$ cat src/rtl/truth_table_sweeper.sv
// Truth-table sweeper: steps {in1,in2,in3} through 000..111, waits a settle time,
// samples the gate output and compares the assembled byte with the expected function.
module truth_table_sweeper #(
    parameter int unsigned SETTLE_CYCLES = 4,
    parameter logic [7:0]  EXPECTED      = 8'hED
) (
    input  logic       clk,
    input  logic       rst_n,
    input  logic       start,
    input  logic       abort,
    input  logic       dut_out,
    output logic       in1,
    output logic       in2,
    output logic       in3,
    output logic       busy,
    output logic       done,
    output logic [7:0] measured,
    output logic [7:0] mismatch,
    output logic       pass
);

    typedef enum logic [1:0] {IDLE, SETTLE, SAMPLE, DONE} state_t;

    localparam logic [7:0] CNT_LAST = 8'(SETTLE_CYCLES - 1);

    state_t     state, state_nxt;
    logic [2:0] vec;
    logic [7:0] cnt;
    logic [7:0] diff;

    assign {in1, in2, in3} = vec;
    assign diff            = measured ^ EXPECTED;

    always_ff @(posedge clk or negedge rst_n) begin
        if (!rst_n) state <= IDLE;
        else        state <= state_nxt;
    end

    always_comb begin
        state_nxt = state;
        case (state)
            IDLE:    if (start && !abort) state_nxt = SETTLE;
            SETTLE: begin
                if (abort)                state_nxt = IDLE;
                else if (cnt == CNT_LAST) state_nxt = SAMPLE;
            end
            SAMPLE: begin
                if (abort)                state_nxt = IDLE;
                else if (vec == 3'd7)     state_nxt = DONE;
                else                      state_nxt = SETTLE;
            end
            DONE:                         state_nxt = IDLE;
            default:                      state_nxt = IDLE;
        endcase
    end

    // busy/done are decoded from the next state so they stay registered outputs
    always_ff @(posedge clk or negedge rst_n) begin
        if (!rst_n) begin
            vec      <= '0;
            cnt      <= '0;
            busy     <= 1'b0;
            done     <= 1'b0;
            measured <= '0;
            mismatch <= '0;
            pass     <= 1'b0;
        end else begin
            busy <= (state_nxt == SETTLE) || (state_nxt == SAMPLE);
            done <= (state_nxt == DONE);
            case (state)
                IDLE: begin
                    if (start && !abort) begin
                        vec      <= '0;
                        cnt      <= '0;
                        measured <= '0;
                        mismatch <= '0;
                        pass     <= 1'b0;
                    end
                end
                SETTLE: begin
                    if (abort) vec <= '0;
                    else       cnt <= cnt + 8'd1;
                end
                SAMPLE: begin
                    if (abort) begin
                        vec <= '0;
                    end else begin
                        measured[3'd7 - vec] <= dut_out;
                        // Vector returns to 000 on entry to DONE so the gate sees 000 there
                        if (vec == 3'd7) begin
                            vec <= '0;
                        end else begin
                            vec <= vec + 3'd1;
                            cnt <= '0;
                        end
                    end
                end
                DONE: begin
                    mismatch <= diff;
                    pass     <= (diff == 8'h00);
                    vec      <= '0;
                end
                default: vec <= '0;
            endcase
        end
    end

endmodule

$ cat config.mk
export PLATFORM = asap7
export DESIGN_NAME = truth_table_sweeper
export DESIGN_NICKNAME = d
export VERILOG_FILES = /design/src/rtl/truth_table_sweeper.sv
export SDC_FILE = /design/constraint.sdc
export NUM_CORES = 1
export LEC_CHECK = 0
export ABC_AREA = 1
export ABC_CLOCK_PERIOD_IN_PS = 189
export BUFFER_PORTS_ARGS = -buffer_cell BUFx3_ASAP7_75t_R
export CAP_MARGIN = 20
export CORE_ASPECT_RATIO = 0.75
export CORE_MARGIN = 2
export CORE_UTILIZATION = 58
export CORNER = BC
export CTS_BUF_LIST = BUFx8_ASAP7_75t_R BUFx16f_ASAP7_75t_R
export CTS_CLUSTER_DIAMETER = 8
export CTS_CLUSTER_SIZE = 20
export DETAILED_ROUTE_END_ITERATION = 10
export PLACE_DENSITY = 0.89
export SLEW_MARGIN = 20
export SYNTH_ARGS = -nofsm -noshare
export SYNTH_HDL_FRONTEND = slang
export SYNTH_SLANG_ARGS = --single-unit
$ cat constraint.sdc
# times in ps, capacitances in fF
create_clock -name clk -period 189 [get_ports clk]
set_clock_uncertainty 5 [all_clocks]
set_input_delay 28.35 -clock clk [delete_from_list [all_inputs] [get_ports clk]]
set_output_delay 28.35 -clock clk [all_outputs]
set_load 2 [all_outputs]
* Word-level counts from Yosys, hierarchy flattened
Cells that the tools add are included.
** Storage, ports and cells
- Flip-flop bits (word level) :: 32
- Logic and storage cells :: 64
** Cells by class
- Add/subtract/negate cells :: 3
- Magnitude comparators :: 2
- Equality and inequality tests :: 13
- Mux-type cells :: 24
- Bitwise logic cells :: 1
- Reduce and logical (&&, ||, !) cells :: 13
** Operator list (count)
- $mux 8 :: 5
- $pmux 8 s2 :: 2
- $pmux 8 s3 :: 1
- $mux 3 :: 4
- $pmux 3 s4 :: 1
- $mux 2 :: 5
- $ne 2x2->1 const B :: 5
- $add 8x1->8 const B :: 1
- $bwmux 8 :: 1
- $eq 2x2->1 const B :: 4
- $eq 8x2->1 const B :: 1
- $logic_not 8->1 :: 1
- $pmux 2 s4 :: 1
- $not 6->6 :: 1
- $reduce_and 5->1 :: 1
- $eq 2x1->1 const B :: 2
- $lt 3x4->1 const B :: 1
- $reduce_and 2->1 :: 2
- $reduce_bool 2->1 :: 2
- $add 3x1->3 const B :: 1
- $demux 1 s3 :: 1
- $eq 3x3->1 const B :: 1
- $ge 3x1->1 const B :: 1
- $reduce_and 3->1 :: 1
- 8 further kinds :: 10

* Longest topological paths before layout
Gate-level depths: netlist of run 1.
- Word-level depth :: 8
- Depth in mapped cells :: 7
- Mapped depth without buffers :: 6

* Worst setup path after synthesis of run 1
No wires, ideal clock.
- Kind :: reg-to-reg
- Start point :: reg state[1]
- End point :: reg cnt[0]
- Library setup time :: 15.2 ps
- Arrival :: 156.5 ps
- Required time :: 168.8 ps
- Slack :: 12.3 ps
- Cell stages (with the launch flop) :: 7
- Clock period less this slack :: 176.7 ps
- Cell sequence :: DFFASRHQNx1 -> INVx1 -> AND3x1 -> AND2x2 -> BUFx4f -> OAI21x1 -> OAI21x1
** On the way
- Cells in the longest elaborated chain, start to end :: 3
** RTL lines
- start: declaration :: line 26 : state_t state, state_nxt;
- start signal: assignment :: line 36 : else state <= state_nxt;
- $eq 2x2->1, or another cell as far along :: line 70 : case (state)
- $ne 2x2->1 (no line) or $reduce_bool 3->1 (tied branches)
- $reduce_and 5->1 (no line)
- end signal: assignment :: line 82 : else cnt <= cnt + 8'd1;
- end: declaration :: line 28 : logic [7:0] cnt;
Parallel ways exist; a longest one is shown, timed or not.
A chain may end at the register's enable or synchronous reset.

* Worst setup path after layout of run 1
- Start point :: reg state[1]
- End point :: reg cnt[7]
Same word-level chain as after synthesis.

==> results of run 1 <==
per-layer routing:
layer,up-vias,track usage [%],part of all wire [%]
M7,-,0,0
M6,0,0,0
M5,0,1.415,2.1
M4,19,1.810,11
M3,139,10.41,46
M2,1057,14.14,41
M1,768,-,-
worst paths after layout:
check	from	depth (start not counted)	endpoint	slack, ps
worst max-delay path	state[1]	6	cnt[7]	8
worst min-delay path	rst_n	2	cnt[0]	6
worst max register to register	state[1]	6	cnt[7]	8
worst min register to register	measured[2]	1	mismatch[2]	38
max in group asynchronous	rst_n	2	measured[5]	155
min in group clk	abort	4	busy	20
flip-flops by register name, summed over array words and instances, names as in the netlist:
register	count
done	1
busy	1
pass	1
mismatch	8
measured	8
cnt	8
vec	3
state	2
layout make-up:
class | count | area [sq um] | area share (%)
Timing Repair Buffer | 38 | 3.368 | 9.759
Tie cell | 32 | 1.400 | 4.056
Tap cell | 42 | 1.225 | 3.549
Inverter | 40 | 1.866 | 5.408
Clock inverter | 3 | 0.1750 | 0.5070
Clock buffer | 5 | 0.8748 | 2.535
Multi-Input combinational cell | 130 | 13.47 | 39.04
Sequential cell | 32 | 12.13 | 35.15
report_power, final:
| part | switching [uW] | leakage [uW] | internal, uW |
|---|---|---|---|
| sequential | 7.46 | 0.00321 | 154 |
| clock | 93.0 | 0.000859 | 125 |
| combinational | 55.2 | 0.0141 | 28.8 |
synth_stat cells:
master	instances
AND2x2	7
INVx6	1
OA21x2	3
AND4x1	2
AO21x1	7
AND2x4	1
BUFx4f	1
AND3x1	9
INVx4	1
OAI21x1	29
NOR2x1	20
NAND2x1	29
DFFASRHQNx1	32
TIEHIx1	1
INVx1	38
NOR3x1	4
XOR2x2	3
BUFx3	1
BUFx2	3
AO22x1	8
OR4x1	2
NOR2x2	2
AND4x2	1
AOI21x1	3
cell families (layout without fill, tap and decap cells):
kind of cell / Yosys count / after routing / share of synthesized area, %
other: 1 / 32 / 0.1566
XOR/XNOR: 3 / 3 / 1.722
flip-flops: 32 / 32 / 43.42
AND/OR/NAND/NOR: 77 / 77 / 26.10
AO/OA/AOI/OAI: 50 / 50 / 20.41
buffers and inverters: 45 / 86 / 8.194
layout by cell type, fill, tap and decap left out, drive strengths merged:
cell type | Yosys | final
NAND2 | 29 | 29
TIEHI | 1 | 32
OAI21 | 29 | 29
XOR2 | 3 | 3
AND2 | 8 | 8
BUF | 5 | 43
INV | 40 | 43
OA21 | 3 | 3
AO22 | 8 | 8
AND4 | 3 | 3
AND3 | 9 | 9
AOI21 | 3 | 3
OR4 | 2 | 2
AO21 | 7 | 7
NOR2 | 22 | 22
DFFASRHQN | 32 | 32
NOR3 | 4 | 4
stage by stage:
step	hold WS (ps)	cells	setup slack (ps)
2_1_floorplan	6.447	239	12.33
3_3_place_gp	33.30	313	12.75
3_5_place_dp	33.57	313	10.10
4_1_cts	8.080	322	8.854
5_1_grt	7.988	322	5.392
6_report	6.267	322	8.049
critical path, delay by kind of cell, from the launching register on:
family                 cells  cell delay [ps]
buffers and inverters      2               35
and+or+nand+nor            2               54
DFF                        1               55
AOI/OAI and AO/OA          2               16
==> out/results.txt, run 1 <==
Post-CTS Hold Buffers - 1
CTS Buffer Depth - 2
Total Routing Usage GR - 5.696%
Setup Total Neg Slack - 0 ps
Distinct cells, synth - 24
Starting Density - 62.07%
Clock transition at path regs - 10 ps
ANT nets after route - 0
Share of layout cells above drive strength 1 - 22.86%
Antenna fix cells - 0
Iteration-0 DRC Markers - 58
Detailed-placement wirelength estimate - 412.9 microns
Max_cap viols - 0
Final Slew Violations - 0
Core area - 45.01 sq um
Synth Register Bits - 32
P&R area growth vs syn - 23.54%
# Post-CTS Setup Buffers - 0
Leakage - 0.01815 uW
Final instance area - 34.51 sq um
Final worst-path cycle share - 95.74%
Mapped Cells - 208
Post-CTS resize count - 0
Gpl congestion - 0.5421
Critical path, cell by cell - INVx1 -> AND3x1 -> AND2x2 -> BUFx6f -> OAI21x1 -> OAI21x1
Root Buffer Master - BUFx8
Mapped Avg Cell Area - 0.1343 sq um
Crit path time final - 181.0 ps
Die H - 10.01 microns
Power Dens Cells - 13440 nW/um^2
Cell accounting for the most synthesized area - DFFASRHQNx1
1st-pass router iterations - 3
CTS sink count - 32
CP startpoint kind - flip-flop
Slowest CP cell - DFFASRHQNx1
Worst slew pin tran - 73.01 ps
CTS tree - done
FMAX - 5.526 GHz
# fillers - 224
Unrepaired setup endpoints after global routing - no
M3 WL - 242 microns
Largest net degree at the start of global routing - 33
Grt ovf - 0
CP peak stage delay - 55 ps
Seq/Total Area, Yosys - 43.42%
Cell Rows - 21
Post-Syn Area - 27.94 sq um
Port bufs - 26
Nets - 284
Most frequent CP cell - OAI21x1
Post-Route WL - 529 microns
Later-pin clock latency in the skew report - 36 ps
Drt wl/cell - 1.643 microns
M2 WL - 215 microns
DRC Markers - 0
Layout Utilization - 76.68%
Crit. End Element - flip-flop
Synth top area cells - DFFASRHQNx1, OAI21x1, NAND2x1
Width of the die - 12.01 microns
First-pass GRT wire length - 895 microns
Vias per cell - 6.158
Crit Path Category - flip-flop to flip-flop
Cell Area, Placed - 33.39 sq um
Total CTS buffers - 5
Maximum net fanout on the critical path - 6
Design Power - 463.7 uW
Vias - 1983
Wire length on M4 - 59 microns
Worst IR drop on VDD - 5196 uV
Hold crit path type - input port to asynchronous set/reset pin
Hold Vio Cnt, Final - 0
Endpoints failing setup - 0
Number of global-route vias before repair - 1840
Ys Warns - 1
Crit path DAT - 198 ps
H-tree Lvls - 2
Slew margin rel. - 77.18%
Worst EP required - 206 ps
Status - finished clean
I/O pin count - 27
Synth top area share - 43.42%
Die area - 120.3 sq um
(Power assumes the default switching activity.)
==> inputs of run 2 (changes only) <==
--- a/config.mk
+++ b/config.mk
@@ -7,18 +7,18 @@
 export LEC_CHECK = 0
 export ABC_AREA = 1
 export ABC_CLOCK_PERIOD_IN_PS = 189
-export BUFFER_PORTS_ARGS = -buffer_cell BUFx3_ASAP7_75t_R
 export CAP_MARGIN = 20
 export CORE_ASPECT_RATIO = 0.75
 export CORE_MARGIN = 2
-export CORE_UTILIZATION = 58
+export CORE_UTILIZATION = 60
 export CORNER = BC
 export CTS_BUF_LIST = BUFx8_ASAP7_75t_R BUFx16f_ASAP7_75t_R
 export CTS_CLUSTER_DIAMETER = 8
 export CTS_CLUSTER_SIZE = 20
 export DETAILED_ROUTE_END_ITERATION = 10
-export PLACE_DENSITY = 0.89
-export SLEW_MARGIN = 20
+export DONT_BUFFER_PORTS = 1
+export PLACE_DENSITY = 0.86
+export SLEW_MARGIN = 5
 export SYNTH_ARGS = -nofsm -noshare
 export SYNTH_HDL_FRONTEND = slang
 export SYNTH_SLANG_ARGS = --single-unit
==> constraint.sdc (replaced) <==
# times in ps, capacitances in fF
create_clock -name clk -period 189 [get_ports clk]
set_clock_uncertainty 5 [all_clocks]
set_input_delay 37.8 -clock clk [delete_from_list [all_inputs] [get_ports clk]]
set_output_delay 37.8 -clock clk [all_outputs]
set_load 2 [all_outputs]
==> run 2 against run 1 <==
  * Routed wire length shrank 5.7%
  * Critical path depth fell by 1
  * Highest routed layer unchanged
  * Global-route usage fell by 0.37 points
==> out/results.txt, run 2 (synthesis results as in run 1) <==
Status - finished clean
Later-pin clock latency in the skew report - 36 ps
Crit path DAT - 193 ps
Crit Path Category - flip-flop to flip-flop
Final instance area - 32.31 sq um
Post-Route WL - 499 microns
Die H - 9.909 microns
CP startpoint kind - flip-flop
Vias per cell - 6.276
Crit. End Element - flip-flop
P&R area growth vs syn - 15.66%
Maximum net fanout on the critical path - 9
Hold crit path type - input port to asynchronous set/reset pin
Power Dens Cells - 14430 nW/um^2
Register share of total power - 34.6%
Worst EP required - 206 ps
Commonest non-fill, non-tap cell in the layout - INVx1
Endpoints failing setup - 0
Max_cap viols - 0
Setup Total Neg Slack - 0 ps
First-pass GRT wire length - 795 microns
Drt wl/cell - 1.680 microns
Total Routing Usage GR - 5.323%
CTS tree - done
# fillers - 214
Cell Area, Placed - 31.14 sq um
Detailed-placement wirelength estimate - 389.3 microns
Combinational power share - 16.7%
DRC Markers - 0
Iteration-0 DRC Markers - 30
Starting Density - 63.36%
Crit path time final - 176.3 ps
Clock network fraction of total power - 48.6%
Sw frac - 34.39%
Width of the die - 11.88 microns
Setup ws final - 12.73 ps
Post-CTS resize count - 0
Root Buffer Master - BUFx8
Area of the multi-input gates - 13.47 sq um
Nets - 259
Gpl congestion - 0.5539
Final Slew Violations - 0
Worst IR drop on VDD - 7163 uV
Number of global-route vias before repair - 1652
Unrepaired setup endpoints after global routing - no
Regs by FF count - cnt (8), measured (8), mismatch (8)
Total CTS buffers - 5
CTS Buffer Depth - 2
Final worst-path cycle share - 93.27%
Pint - 305.9 uW
Largest net degree at the start of global routing - 33
Clock transition at path regs - 12 ps
Post-CTS Hold Buffers - 1
Commonest cells after routing, fill and taps aside - INVx1, DFFASRHQNx1, TIEHIx1, NAND2x1, OAI21x1
CTS sink count - 32
Antenna fix cells - 0
Leakage - 0.01585 uW
Die area - 117.7 sq um
Sw power - 160.4 uW
H-tree Lvls - 2
Port bufs - 0
# Post-CTS Setup Buffers - 0
I/O pin count - 27
Share of layout cells above drive strength 1 - 15.69%
FMAX - 5.673 GHz
Cell Rows - 21
1st-pass router iterations - 2
Setup WS pre-CTS - 15.63 ps
Grt ovf - 0
Vias - 1864
Worst slew pin tran - 99.42 ps
Hold Vio Cnt, Final - 0
Total area of sequential cells - 12.13 sq um
Slew margin rel. - 68.93%
Core area - 44.09 sq um
ANT nets after route - 0
run 2: cell count changes in the layout (fill, tap and decap cells not counted):
cell | before | now
BUFx6f | 1 | 0
BUFx3 | 36 | 12
INVx4 | 1 | 2
INVx1 | 39 | 38
run 2: final timing paths:
kind	start	end	slack, ps	cells past startpoint
max reg2reg	state[0]	measured[4]	13	5
max in group asynchronous	rst_n	cnt[2]	147	1
min	rst_n	mismatch[5]	13	1
min reg2reg	measured[0]	mismatch[0]	39	1
min in group clk	abort	busy	13	3
max	state[0]	measured[4]	13	5
run 2: final cells by class:
cell class                 instances  area share (%)
tap                               42           3.791
multi-input combinational        130           41.70
timing repair buffer              13           3.475
inverter                          40           5.776
clock buffer                       5           2.708
tie                               32           4.332
sequential                        32           37.55
clock inverter                     3          0.6769
run 2: worst max-delay path, stage by stage, from the launching register on:
cell and delay [ps]:
DFFASRHQNx1 58, AND2x4 23, AND2x2 17, NOR2x1 34, OAI21x1 14, NAND2x1 10
run 2: power by group through the flow:
stage / Combinational [uW] / Sequential [uW] / Clock [uW]
global placement: 71.8 / 165 / 0
finish: 78.0 / 161 / 227
floorplan: 59.3 / 166 / 0
CTS: 78.2 / 162 / 229
global route: 82.1 / 162 / 237
detailed placement: 72.5 / 165 / 0
run 2: routing by layer:
metal / wire, microns / GRT usage, % / up-vias
M7: 0 / 0 / -
M6: 0 / 0 / 0
M5: 23 / 1.860 / 0
M4: 81 / 2.724 / 18
M3: 211 / 8.930 / 147
M2: 181 / 12.87 / 981
M1: - / - / 718
run 2: metrics by stage:
stage          cells  util (%)  power (uW)  hold WS [ps]
6_report         297     73.28       466.3         12.66
5_1_grt          297     73.28       481.0         13.70
4_1_cts          297     73.28       469.0         12.38
3_5_place_dp     288     70.63       237.5         16.71
3_3_place_gp     288     70.63       236.3         16.66
2_1_floorplan    239         -       225.5         15.90
